==> src/rtl/f2f_track_decoder.sv <==
// F2F (Aiken biphase) magnetic-stripe track decoder: clock recovery, sync lock,
// start-sentinel hunt, 4+parity character framing and LRC check.
module f2f_track_decoder #(
  parameter int unsigned SYNC_ZEROS   = 8,
  parameter int unsigned MIN_INTERVAL = 4,
  parameter int unsigned TIMEOUT      = 20'hFFFFF
) (
  input  logic       clk,
  input  logic       rst_n,
  input  logic       f2f_in,
  output logic       locked,
  output logic [3:0] char_data,
  output logic       char_valid,
  output logic       char_perr,
  output logic       track_done,
  output logic       lrc_err,
  output logic       abort
);
  localparam int unsigned CW = 20;
  localparam int unsigned ZW = 16;
  localparam logic [4:0] START_SENT = 5'b01011;
  localparam logic [3:0] END_SENT   = 4'hF;

  typedef enum logic [2:0] {S_IDLE, S_SYNC, S_HUNT, S_DATA, S_LRC} state_t;
  state_t state, state_nxt;

  logic [2:0]    sync_q;
  logic [CW-1:0] cnt, cnt_d, t_ref, t_ref_d, half_len, half_len_d, thresh;
  logic          half_pend, half_pend_d, have_ref, have_ref_d;
  logic [ZW-1:0] zero_cnt, zero_cnt_d, zero_nxt;
  logic [4:0]    window, window_d, win_nxt;
  logic [2:0]    bit_cnt, bit_cnt_d;
  logic [3:0]    lrc_acc, lrc_acc_d;
  logic          locked_d, char_valid_d, char_perr_d, track_done_d, lrc_err_d, abort_d;
  logic [3:0]    char_data_d;
  logic          edge_det, acc_edge, full_cell, in_track, frame_err, bit_ev, char_end;
  logic          timeout, sync_done;

  // Edge = change of the synchronized level; short intervals are glitches
  assign edge_det  = sync_q[1] ^ sync_q[2];
  assign acc_edge  = edge_det && (cnt >= CW'(MIN_INTERVAL));
  assign thresh    = t_ref - (t_ref >> 2);
  assign full_cell = cnt >= thresh;
  assign in_track  = (state == S_HUNT) || (state == S_DATA) || (state == S_LRC);
  assign frame_err = in_track && acc_edge && full_cell && half_pend;
  assign bit_ev    = in_track && acc_edge && (full_cell ^ half_pend);
  assign win_nxt   = {~full_cell, window[4:1]};
  assign char_end  = bit_ev && (bit_cnt == 3'd4);
  assign timeout   = !acc_edge && (cnt >= CW'(TIMEOUT));
  assign zero_nxt  = !have_ref ? ZW'(1) : (full_cell ? zero_cnt + ZW'(1) : '0);
  assign sync_done = acc_edge && (zero_nxt == ZW'(SYNC_ZEROS));

  always_ff @(posedge clk or negedge rst_n) begin
    if (!rst_n) state <= S_IDLE;
    else        state <= state_nxt;
  end

  always_comb begin
    state_nxt = state;
    case (state)
      S_IDLE: if (acc_edge) state_nxt = S_SYNC;
      S_SYNC: begin
        if (sync_done)    state_nxt = S_HUNT;
        else if (timeout) state_nxt = S_IDLE;
      end
      S_HUNT: begin
        if (frame_err)                            state_nxt = S_IDLE;
        else if (bit_ev && win_nxt == START_SENT) state_nxt = S_DATA;
        else if (timeout)                         state_nxt = S_IDLE;
      end
      S_DATA: begin
        if (frame_err)                                state_nxt = S_IDLE;
        else if (char_end && win_nxt[3:0] == END_SENT) state_nxt = S_LRC;
        else if (timeout)                             state_nxt = S_IDLE;
      end
      S_LRC: begin
        if (frame_err || char_end || timeout) state_nxt = S_IDLE;
      end
      default: state_nxt = S_IDLE;
    endcase
  end

  // Datapath and registered-output next values
  always_comb begin
    cnt_d        = acc_edge ? '0 : ((&cnt) ? cnt : cnt + CW'(1));
    t_ref_d      = t_ref;
    half_len_d   = half_len;
    half_pend_d  = half_pend;
    have_ref_d   = have_ref;
    zero_cnt_d   = zero_cnt;
    window_d     = window;
    bit_cnt_d    = bit_cnt;
    lrc_acc_d    = lrc_acc;
    locked_d     = locked;
    char_data_d  = char_data;
    char_valid_d = 1'b0;
    char_perr_d  = char_perr;
    track_done_d = 1'b0;
    lrc_err_d    = lrc_err;
    abort_d      = abort;
    case (state)
      S_IDLE: begin
        if (acc_edge) begin
          zero_cnt_d = '0;
          have_ref_d = 1'b0;
        end
      end
      S_SYNC: begin
        if (acc_edge) begin
          t_ref_d    = (!have_ref || full_cell) ? cnt : {cnt[CW-2:0], 1'b0};
          have_ref_d = 1'b1;
          zero_cnt_d = zero_nxt;
          if (sync_done) begin
            locked_d    = 1'b1;
            window_d    = '0;
            half_pend_d = 1'b0;
          end
        end
      end
      S_HUNT, S_DATA, S_LRC: begin
        if (frame_err) begin
          abort_d      = 1'b1;
          track_done_d = 1'b1;
        end else if (acc_edge) begin
          if (full_cell) begin
            t_ref_d = cnt;
          end else if (!half_pend) begin
            half_len_d  = cnt;
            half_pend_d = 1'b1;
          end else begin
            t_ref_d     = half_len + cnt;
            half_pend_d = 1'b0;
          end
        end
        if (bit_ev) begin
          window_d  = win_nxt;
          bit_cnt_d = bit_cnt + 3'd1;
          if (state == S_HUNT) begin
            if (win_nxt == START_SENT) begin
              char_valid_d = 1'b1;
              char_data_d  = START_SENT[3:0];
              char_perr_d  = 1'b0;
              lrc_err_d    = 1'b0;
              abort_d      = 1'b0;
              lrc_acc_d    = START_SENT[3:0];
              bit_cnt_d    = '0;
            end
          end else if (char_end) begin
            bit_cnt_d    = '0;
            char_valid_d = 1'b1;
            char_data_d  = win_nxt[3:0];
            char_perr_d  = ~(^win_nxt);
            if (state == S_DATA) begin
              lrc_acc_d = lrc_acc ^ win_nxt[3:0];
            end else begin
              lrc_err_d    = (win_nxt[3:0] != lrc_acc) || ~(^win_nxt);
              track_done_d = 1'b1;
            end
          end
        end
        if (timeout && state != S_HUNT) begin
          abort_d      = 1'b1;
          track_done_d = 1'b1;
        end
      end
      default: ;
    endcase
    if (state_nxt == S_IDLE && state != S_IDLE) begin
      locked_d    = 1'b0;
      half_pend_d = 1'b0;
      window_d    = '0;
    end
  end

  always_ff @(posedge clk or negedge rst_n) begin
    if (!rst_n) begin
      sync_q     <= '0;
      cnt        <= '0;
      t_ref      <= '0;
      half_len   <= '0;
      half_pend  <= 1'b0;
      have_ref   <= 1'b0;
      zero_cnt   <= '0;
      window     <= '0;
      bit_cnt    <= '0;
      lrc_acc    <= '0;
      locked     <= 1'b0;
      char_data  <= '0;
      char_valid <= 1'b0;
      char_perr  <= 1'b0;
      track_done <= 1'b0;
      lrc_err    <= 1'b0;
      abort      <= 1'b0;
    end else begin
      sync_q     <= {sync_q[1:0], f2f_in};
      cnt        <= cnt_d;
      t_ref      <= t_ref_d;
      half_len   <= half_len_d;
      half_pend  <= half_pend_d;
      have_ref   <= have_ref_d;
      zero_cnt   <= zero_cnt_d;
      window     <= window_d;
      bit_cnt    <= bit_cnt_d;
      lrc_acc    <= lrc_acc_d;
      locked     <= locked_d;
      char_data  <= char_data_d;
      char_valid <= char_valid_d;
      char_perr  <= char_perr_d;
      track_done <= track_done_d;
      lrc_err    <= lrc_err_d;
      abort      <= abort_d;
    end
  end

endmodule
==> config.mk <==
export PLATFORM = asap7
export DESIGN_NAME = f2f_track_decoder
export DESIGN_NICKNAME = d
export VERILOG_FILES = /design/src/rtl/f2f_track_decoder.sv
export SDC_FILE = /design/constraint.sdc
export NUM_CORES = 1
export LEC_CHECK = 0
export BUFFER_PORTS_ARGS = -buffer_cell BUFx2_ASAP7_75t_R
export CORE_MARGIN = 1
export CORE_UTILIZATION = 58
export CORNER = TC
export CTS_CLUSTER_DIAMETER = 20
export DETAILED_ROUTE_END_ITERATION = 6
export MAX_ROUTING_LAYER = M5
export PLACE_DENSITY = 0.88
export SLEW_MARGIN = 40
export SYNTH_ARGS = -nofsm -noshare
export SYNTH_HDL_FRONTEND = slang
export SYNTH_SLANG_ARGS = --single-unit
==> constraint.sdc <==
# times in ps, capacitances in fF
create_clock -name clk -period 700 [get_ports clk]
set_clock_uncertainty 10 [all_clocks]
set_input_delay 105 -clock clk [delete_from_list [all_inputs] [get_ports clk]]
set_output_delay 105 -clock clk [all_outputs]
set_load 2 [all_outputs]
=== Word level (Yosys, flattened, before mapping) ===
Index checks and enable logic that the tools add are counted.

* Output and inout port bits: 10
* Register bits: 106
* Bits of input ports: 3

* Eq/ne operators: 24
* $lt $le $gt $ge: 3
* Reduce and logical (&&, ||, !) cells: 44
* Bitwise gates (word level): 7
* Mux-type cells: 75
* Add/sub/neg operators: 5

{| class="wikitable"
|+ Operator list
! kind !! number
|-
| $mux W20 || 8
|-
| $mux W16 || 4
|-
| $pmux W20 S2 || 1
|-
| $mux W1 || 36
|-
| $mux W3 || 11
|-
| $pmux W16 S2 || 1
|-
| $mux W4 || 6
|-
| $ne A3 B3 Y1 const B || 7
|-
| $add A20 B1 Y20 const B || 1
|-
| $add A20 B20 Y20 || 1
|-
| $ge A20 B20 Y1 || 1
|-
| $ge A20 B20 Y1 const B || 1
|-
| $ge A20 B3 Y1 const B || 1
|-
| $mux W5 || 4
|-
| $reduce_and A20 Y1 || 1
|-
| $reduce_and A5 Y1 || 4
|-
| $sub A20 B18 Y20 || 1
|-
| $add A16 B1 Y16 const B || 1
|-
| $eq A16 B4 Y1 const B || 1
|-
| $pmux W3 S5 || 1
|-
| $reduce_bool A2 Y1 || 7
|-
| $logic_and A1 B1 Y1 || 12
|-
| $ne A2 B2 Y1 const B || 6
|-
| $pmux W5 S2 || 1
|-
| other kinds (23) || 40
|}

=== Depth between registers and ports, before layout ===
Gate-level depths: netlist (run 1).

* Depth in word-level cells: 14
* Depth in mapped cells: 22
* Gate-level depth less buffers: 21

=== Worst setup path after synthesis (run 1) ===
Ideal clock, no wire load.

* Path kind: register to register
* Start point: register t_ref[2]
* End point: register lrc_acc[2]
* Setup slack: -12.7 ps
* Buffers on the path: 1
* Period minus slack after synthesis: 712.7 ps
* Data required time: 661.6 ps
* Stages on the path, launching flop included: 22
* Arrival: 674.3 ps
* Cell sequence: DFFASRHQNx1 -> INVx2 -> NAND2x1 -> FAx1 -> INVx1 -> MAJx2 -> MAJx2 -> XOR2x2 -> XNOR2x2 -> AO221x1 -> OR4x1 -> OR5x1 -> NOR2x1 -> OAI21x1 -> AND2x4 -> XNOR2x1 -> AND2x4 -> AOI21x1 -> INVx4 -> BUFx12f -> OA211x2 -> OAI22x1

* Longest elaborated chain between the ends: 7
* Elaborated cells between the ends (all ways): 10
* Classes of those cells: add/sub (1); order compare (1); eq/ne (2); bitwise (2); reduce/logical (4)

{| class="wikitable"
|+ Ends and longest elaborated chain
! element !! RTL line !! source
|-
| start, declared || 28 || <nowiki>logic [CW-1:0] cnt, cnt_d, t_ref, t_ref_d, half_len, half_len_d, thresh;</nowiki>
|-
| start signal, assigned || 197 || <nowiki>t_ref <= t_ref_d;</nowiki>
|-
| $sub A20 B18 Y20 * || 42 || <nowiki>assign thresh = t_ref - (t_ref >> 2);</nowiki>
|-
| $ge A20 B20 Y1 * || 43 || <nowiki>assign full_cell = cnt >= thresh;</nowiki>
|-
| branches (longest 4 deep; another with $eq A5 B4 Y1) || -- ||
|-
| $reduce_and A5 Y1 (no source line) * || -- ||
|-
| end signal, assigned || 204 || <nowiki>lrc_acc <= lrc_acc_d;</nowiki>
|-
| end, declared || 33 || <nowiki>logic [3:0] lrc_acc, lrc_acc_d;</nowiki>
|}

Mark *: on every way between the ends.
A chain may end at the register's enable or synchronous reset.

=== Worst setup path after layout (run 1) ===
Same ends and word-level chain as after synthesis.

==> run metrics, run 1 <==
Top Layer Used M5; # setup viols final 0; hold depth 1; Final Critical Period 688.0 ps; Hold Buf Count CTS 0; total number of vias 10413; number of diodes 0; Design Area, Final 147.3 um^2; Tot GR Track Use 14.63%; Reg2Reg Setup Slack 12 ps; root buffer cell BUFx4; PD cells 7813 nW/um^2; Hold Crit Class input port to register; routed wl M3 1497 um; wire length on M4 338 um; number of global-route vias before repair 9242; crit path launch type register; final hold viol count 0; clk buf depth 2; crit path DAT 728 ps; Initial Utilization 58.63%; Pins Over Slew Limit 0; mapped cell area 139.4 um^2; hold_sp f2f_in; commonest cells in the synthesized netlist 105 x DFFASRHQNx1, 89 x NAND2x1, 86 x INVx1; R2R Path End lrc_acc[2]; Final ANT Viol Nets 0; syn_area_per_cell 0.1300 um^2; Inserted Clock Buffers 9; first-pass GRT wire length 4531 um; 1st-pass router iterations 4; GRT overflow 0; FF-to-FF path depth 20; Seq cells post-synth 105; die area 306.3 um^2; Final nets 1162; Synth-to-Final Area Change 5.723%; Seq pwr share 18.1%; Worst-Skew Late Latency 70 ps; Pint 0.0006019 W; Most used DFF post-synth DFFASRHQNx1; Die Span Y 17.50 um; most used cell, CP MAJx2; share of cells above drive strength 1 32.24%; worst path cell trace INVx2 > NAND2x1 > FAx1 > INVx1 > MAJx2 > MAJx2 > AO31x2 > AO21x1 > XOR2x2 > XNOR2x2 > OR5x1 > NOR2x1 > OAI21x1 > AND2x6 > XNOR2x1 > AND2x4 > AOI21x1 > INVx4 > OA211x2 > OAI22x1; Comb power frac 73.1%; Top-Level Pins 13; Post-Layout Cell Count 1274; Max stage delay on crit path 71 ps; RePlAce Congestion 0.6566; dpl cell area 145.1 um^2; Clk pwr share 8.8%; crit end category register; slowest CP cell DFFASRHQNx1; final worst-path cycle share 98.29%; Maximum Capacitance Violations 0; Fin Setup TNS 0 ps; Worst Tran Pin Value 134.6 ps; Max IR drop VDD 5.066 mV; NetSw 0.0005491 W; DR WL/cell 2.228 um; DRC errors left 0; detailed placement HPWL 2123 um; outcome completed; row cnt 57; Crit Path Class register to register; synth warn 1; CTS H-Tree Depth 3; Slew headroom 57.95%; Tot Pwr 0.001151 W; fmax 1453 MHz; Core Footprint 237.7 um^2; WL M2 964 um; asr flop ratio synth 100.0%; Synth cell types 49; largest net degree at the start of global routing 39; critical path required time 740 ps; top-area cell type share of the netlist area 28.56%; Leak 117.6 nW; vias per cell 8.173; Worst Hold Path EP sync_q[0]; Yosys top cell by area DFFASRHQNx1; Critical Path Fanout Max 15; Clock Pin Slew Worst Setup and Hold Paths 35 ps; initial DRC count 386; Reg-to-Reg Start t_ref[2]; post-synthesis sequential area ratio 28.56%; Syn Inst Count 1072; CTS tree done; Buffers on Ports 12; most numerous cell in the Yosys netlist DFFASRHQNx1; Sw Share 47.70%; Placed Instances 1255; largest cells by area after synthesis DFFASRHQNx1 29%, XNOR2x2 6.6%, NAND2x1 5.6%; Die Wd 17.50 um; clk sinks 105; final wirelength 2839 um
worst max path at each step:
stage / startpoint / endpoint / slack, ps / depth (start not counted)
5_1_grt: t_ref[2] / lrc_acc[2] / -0.7 / 20
3_5_place_dp: t_ref[2] / zero_cnt[5] / 9 / 18
2_1_floorplan: t_ref[2] / lrc_acc[2] / -0.9 / 21
3_3_place_gp: t_ref[2] / zero_cnt[5] / 17 / 18
6_report: t_ref[2] / lrc_acc[2] / 12 / 20
4_1_cts: t_ref[2] / zero_cnt[5] / 3 / 18
flip-flops by register name (all words and copies together), names as in the netlist:
signal / cells
cnt: 20
half_len: 20
t_ref: 20
zero_cnt: 16
char_data: 4
lrc_acc: 4
window: 4
bit_cnt: 3
state: 3
sync_q: 3
abort: 1
char_perr: 1
char_valid: 1
half_pend: 1
have_ref: 1
locked: 1
lrc_err: 1
track_done: 1
cells by family (layout without fill, tap and decap cells):
| kind of cell | count (synthesis) | count (layout) | synth area share, % |
|---|---|---|---|
| and+or+nand+nor | 345 | 345 | 23.04 |
| AOI/OAI and AO/OA | 334 | 334 | 27.96 |
| buffers and inverters | 172 | 156 | 7.648 |
| DFF | 105 | 105 | 28.56 |
| xor gates and xnor gates | 81 | 81 | 9.353 |
| adders and majority gates | 34 | 34 | 3.411 |
| other | 1 | 105 | 0.03139 |
layer usage:
metal | global-route usage, % | up-vias
M2 | 26.99 | 5780
M6 | - | 0
M1 | - | 3851
M4 | 1.822 | 32
M3 | 23.91 | 750
M7 | - | -
M5 | 1.806 | 0
metrics by stage:
stage | setup slack, ps | hold slack, ps | util (%)
finish | 11.97 | 20.00 | 61.99
global route | -0.6521 | 15.76 | 61.99
CTS | 2.767 | 19.34 | 61.83
detailed placement | 9.208 | 39.25 | 61.04
global placement | 17.28 | 39.10 | 60.80
floorplan | -0.8892 | 36.63 | -
cells in the final DEF (no fill, tap or decap), drive strengths merged, types with 51 or more instances in the layout:
cell,instances
AND3,53
BUF,57
XNOR2,60
AO21,84
INV,98
DFFASRHQN,105
OA21,65
TIEHI,105
OR3,51
NAND2,89
power by group through the flow:
stage | logic, W | clock network (W) | registers, W
floorplan | 0.000799 | 0 | 0.000175
global placement | 0.000817 | 0 | 0.000212
detailed placement | 0.000828 | 0 | 0.000213
CTS | 0.000832 | 0.000102 | 0.000208
global route | 0.000872 | 0.000107 | 0.000211
finish | 0.000842 | 0.000101 | 0.000208
final cells by class:
| cell class | instances | area, um^2 |
|---|---|---|
| timing repair buffer | 47 | 4.534 |
| sequential | 105 | 39.80 |
| multi-input combinational | 794 | 88.95 |
| fill | 1144 | 90.35 |
| clock inverter | 6 | 0.8894 |
| clock buffer | 10 | 0.9914 |
| inverter | 93 | 4.243 |
| tap | 114 | 3.324 |
| tie | 105 | 4.593 |
repair_timing:
item,in CTS,in global routing
setup endpoints to repair,0,32
setup buffers,0,3
gates resized for setup,0,3
endpoints found under the hold margin,0,0
worst max-delay path, delay by kind of cell, from the launching register on:
kind                     cells  cell delay [ps]
adder cells (fa/ha/maj)      3               90
XOR/XNOR                     3              111
AO/OA/AOI/OAI                6              160
buffers and inverters        3               61
flip-flops                   1               71
AND/OR/NAND/NOR              5              157
(Power assumes the default switching activity.)
==> run 2, diff against run 1 <==
CORE_UTILIZATION = 60   (was 58)
clock period = 785 ps   (was 700 ps; I/O delays follow)
==> run 2 against run 1 <==
Compared with the run above: hold slack improved by 15 ps; worst setup slack improved by 29 ps; largest cell class unchanged; global-route usage grew 0.58 points; utilization rose by 1.7 points; final cell count down 1.2%; sequential power shrank 9%; via count is 0.43% higher; non-clock buffer count down 13; critical path depth shrank 1; clock power decreased by 17%; fmax shrank 7.5%; highest routed layer unchanged; sequential share of layout area rose by 0.24 points.
==> run metrics, run 2 (synthesized netlist as in run 1, its figures left out) <==
clk sinks 105; Top-Level Pins 13; fin util 63.64%; Buf+Inv Stages, Crit Path 4; Clk pwr share 8.3%; NetSw 0.0004840 W; Buffers on Ports 12; outcome completed; most frequent cells in the layout 105 x DFFASRHQNx1, 105 x TIEHIx1, 89 x NAND2x1; unrepaired setup endpoints after global routing no; Crit Path Class register to register; Final ANT Viol Nets 0; Worst Tran Pin Value 188.9 ps; 1st-pass router iterations 4; Tot Pwr 0.001017 W; DR WL/cell 2.291 um; PD cells 6967 nW/um^2; largest registers cnt: 20 flops, half_len: 20 flops, t_ref: 20 flops; share of cells above drive strength 1 31.30%; number of global-route vias before repair 9104; Tot GR Track Use 15.20%; Worst-Skew Late Latency 70 ps; Slew headroom 40.96%; hold depth 1; Post-CTS Setup Bufs 0; crit path launch type register; Maximum Capacitance Violations 0; Inserted Clock Buffers 9; # setup viols final 0; detailed placement HPWL 2147 um; routed wl M3 1537 um; Core Footprint 229.4 um^2; Synth-to-Final Area Change 4.781%; clk buf depth 2; Sw Share 47.58%; Pins Over Slew Limit 0; Hold Buf Count CTS 0; Top Layer Used M5; Die Wd 17.24 um; final worst-path cycle share 94.77%; Hold Crit Class input port to register; Seq pwr share 18.6%; Post-Layout Cell Count 1259; total stage count of the critical path 19; worst path cell trace INVx1 > FAx1 > INVx1 > MAJx2 > MAJx2 > XOR2x2 > XNOR2x2 > AO221x1 > OR4x1 > OR5x1 > NOR2x1 > OAI21x1 > NAND2x1 > BUFx6f > AND4x1 > AOI21x1 > INVx4 > OA211x2 > OA22x2; crit path DAT 787 ps; Max IR drop VDD 4.199 mV; Critical Path Fanout Max 13; WL M2 1001 um; first-pass GRT wire length 4603 um; critical path required time 828 ps; FF-to-FF path depth 19; DRC errors left 0; Fin Setup TNS 0 ps; die area 297.2 um^2; row cnt 56; fmax 1344 MHz; wire length on M4 310 um; Die Span Y 17.24 um; root buffer cell BUFx4; final hold viol count 0; Leak 115.5 nW; top cell family by delay on the critical path simple AND/OR/NAND/NOR gates; number of diodes 0; Placed Instances 1243; Final nets 1149; Initial Utilization 60.74%; slowest CP cell DFFASRHQNx1; Clock Pin Slew Worst Setup and Hold Paths 31 ps; crit end category register; initial DRC count 334; Max stage delay on crit path 83 ps; largest net degree at the start of global routing 43; RePlAce Congestion 0.6595; post-cts resize count 0; GRT overflow 0; total number of vias 10458; Comb power frac 73.1%; Final Critical Period 743.9 ps; final wirelength 2884 um; vias per cell 8.307; CTS H-Tree Depth 3; CTS tree done; Pint 0.0005331 W; hold slack 35.21 ps
run 2: changes by cell type in the layout (fill, tap and decap cells not counted), moves of 2 or more:
| cell | before | now |
|---|---|---|
| BUFx3 | 31 | 18 |
| BUFx24 | 0 | 2 |
| INVx3 | 3 | 5 |
| INVx5 | 3 | 1 |
run 2: final cells by class:
| type | count | area (um^2) |
|---|---|---|
| tie | 105 | 4.593 |
| clock buffer | 12 | 1.239 |
| multi-input combinational | 794 | 88.85 |
| clock inverter | 4 | 0.3353 |
| timing repair buffer | 34 | 3.689 |
| tap | 112 | 3.266 |
| inverter | 93 | 4.243 |
| fill | 1126 | 83.41 |
| sequential | 105 | 39.80 |
run 2: final timing paths:
check,from,end,slack (ps)
max,t_ref[1],lrc_acc[0],41
min,f2f_in,sync_q[0],35
max reg2reg,t_ref[1],lrc_acc[0],41
min reg2reg,sync_q[0],sync_q[1],36
max in group asynchronous,rst_n,half_len[14],593
min in group asynchronous,rst_n,half_len[10],46
run 2: through the flow:
| step | setup WS [ps] | area [um^2] |
|---|---|---|
| 3_3_place_gp | 66.66 | 143.6 |
| 4_1_cts | 47.76 | 146.0 |
| 2_1_floorplan | 72.30 | 143.9 |
| 5_1_grt | 23.53 | 146.0 |
| 6_report | 41.07 | 146.0 |
| 3_5_place_dp | 56.41 | 144.4 |
run 2: worst reg2reg max path, stage by stage (launching register included):
cell	delay (ps)
DFFASRHQNx1	83
INVx1	31
FAx1	37
INVx1	17
MAJx2	30
MAJx2	34
XOR2x2	40
XNOR2x2	36
AO221x1	32
OR4x1	40
OR5x1	50
NOR2x1	17
OAI21x1	33
NAND2x1	62
BUFx6f	36
AND4x1	40
AOI21x1	21
INVx4	25
OA211x2	32
OA22x2	23
run 2: power groups by stage:
stage / Sequential (W) / Combinational (W) / Clock (W)
final: 0.000189 / 0.000744 / 0.0000842
after global routing: 0.000192 / 0.000769 / 0.0000894
after CTS: 0.000188 / 0.000736 / 0.0000846
after detailed placement: 0.000192 / 0.000733 / 0
after global placement: 0.000192 / 0.000724 / 0
after floorplan: 0.000156 / 0.000713 / 0
run 2: routing by layer:
layer,global-route usage (%),up-vias
M1,-,3827
M2,28.20,5821
M3,25.11,776
M4,1.255,34
M5,1.935,0
M6,-,0
M7,-,-
==> run 3, diff against run 2 <==
CORE_UTILIZATION = 45   (was 60)
PLACE_DENSITY = 0.72   (was 0.88)
==> run 3 against run 2 <==
Compared with the run above: first-iteration DRC count down 21%; register-to-register slack got worse by 8 ps; sequential cell count did not move; critical path depth rose by 1; via count shrank 0.83%; largest power group unchanged; highest routed layer unchanged.
==> run metrics, run 3 (synthesized netlist as in run 1, its figures left out) <==
outcome completed; Buf+Inv Stages, Crit Path 3; Buffers on Ports 12; Clock Pin Slew Worst Setup and Hold Paths 35 ps; detailed placement HPWL 2199 um; Slew headroom 50.36%; Worst Tran Pin Value 158.8 ps; Inserted Clock Buffers 9; DRC errors left 0; GRT overflow 0; final worst-path cycle share 95.73%; Post-CTS Setup Bufs 0; critical path required time 826 ps; number of global-route vias before repair 9130; Core Footprint 303.3 um^2; wire length on M4 265 um; Max IR drop VDD 2.480 mV; Die Wd 19.60 um; Die Span Y 19.60 um; Pins Over Slew Limit 0; slowest CP cell DFFASRHQNx1; Design Area, Final 146.7 um^2; die area 384.0 um^2; vias per cell 8.115; Leak 115.9 nW; worst path cell trace INVx2 > NAND2x1 > FAx1 > INVx1 > MAJx2 > MAJx2 > XOR2x2 > XNOR2x2 > AO221x1 > OR4x1 > OR5x1 > NOR2x1 > OAI21x1 > AND2x4 > XNOR2x1 > AND2x4 > AOI21x1 > INVx4 > OA211x2 > OAI22x1; dpl cell area 144.6 um^2; final hold viol count 0; total number of vias 10371; post-cts resize count 0; Maximum Capacitance Violations 0; crit end category register; DR WL/cell 2.334 um; # setup viols final 0; most frequent cells in the layout 105 x DFFASRHQNx1, 105 x TIEHIx1, 89 x NAND2x1; largest registers cnt: 20 flops, half_len: 20 flops, t_ref: 20 flops; PD cells 6935 nW/um^2; root buffer cell BUFx4; Initial Utilization 45.95%; Worst-Skew Late Latency 73 ps; CTS tree done; Critical Path Fanout Max 15; unrepaired setup endpoints after global routing no; initial DRC count 265; Fin Setup TNS 0 ps; Tot GR Track Use 12.22%; CTS H-Tree Depth 3; first-pass GRT wire length 4699 um; row cnt 64; share of cells above drive strength 1 31.48%; RePlAce Congestion 0.6479; Tot Pwr 0.001018 W; clk buf depth 2; 1st-pass router iterations 4; Max stage delay on crit path 70 ps; WL M2 1151 um; Final nets 1153; Hold Buf Count CTS 0; Crit Path Class register to register; final wirelength 2983 um; crit path launch type register; largest net degree at the start of global routing 45; number of diodes 0; top cell family by delay on the critical path simple AND/OR/NAND/NOR gates; clk sinks 105; Top-Level Pins 13; fmax 1331 MHz; Synth-to-Final Area Change 5.294%; routed wl M3 1525 um; Hold Crit Class input port to register; Final ANT Viol Nets 0; crit path DAT 792 ps; Final Critical Period 751.5 ps
run 3: worst paths after layout:
| check | startpoint | to | slack (ps) | cells after the start |
|---|---|---|---|---|
| max | t_ref[2] | lrc_acc[2] | 34 | 20 |
| min | f2f_in | sync_q[0] | 31 | 1 |
| max reg2reg | t_ref[2] | lrc_acc[2] | 34 | 20 |
| min reg2reg | sync_q[0] | sync_q[1] | 36 | 1 |
| max in group asynchronous | rst_n | state[2] | 615 | 2 |
| min in group asynchronous | rst_n | t_ref[9] | 36 | 1 |
run 3: area by class of cell:
class / count / area, um^2
Fill cell: 1570 / 156.5
Multi-Input combinational cell: 794 / 88.85
Sequential cell: 105 / 39.80
Tie cell: 105 / 4.593
Inverter: 93 / 4.243
Tap cell: 128 / 3.732
Timing Repair Buffer: 38 / 3.660
Clock inverter: 6 / 0.9331
Clock buffer: 9 / 0.9185
run 3: through the flow:
stage | hold slack (ps) | std cells | utilization (%) | worst slack, ps
detailed placement | 37.50 | 1261 | 47.68 | 43.76
global route | 24.69 | 1278 | 48.38 | 21.11
CTS | 27.97 | 1276 | 48.29 | 42.36
finish | 30.60 | 1278 | 48.38 | 33.53
floorplan | 36.63 | 1176 | - | 72.30
global placement | 37.06 | 1259 | 47.50 | 50.25
run 3: routing by layer:
layer  GRT usage [%]  vias to the layer above  share of wire [%]
M7                 -                        -                  0
M6                 -                        0                  0
M5             1.451                        0                1.3
M4             1.521                       34                8.9
M3             19.64                      598                 51
M2             22.80                     5906                 39
M1                 -                     3833                  -
run 3: power breakdown:
group | internal [W] | switching, W
sequential | 0.000137 | 0.0000535
combinational | 0.000365 | 0.000372
clock | 0.0000269 | 0.0000630
total | 0.000529 | 0.000488
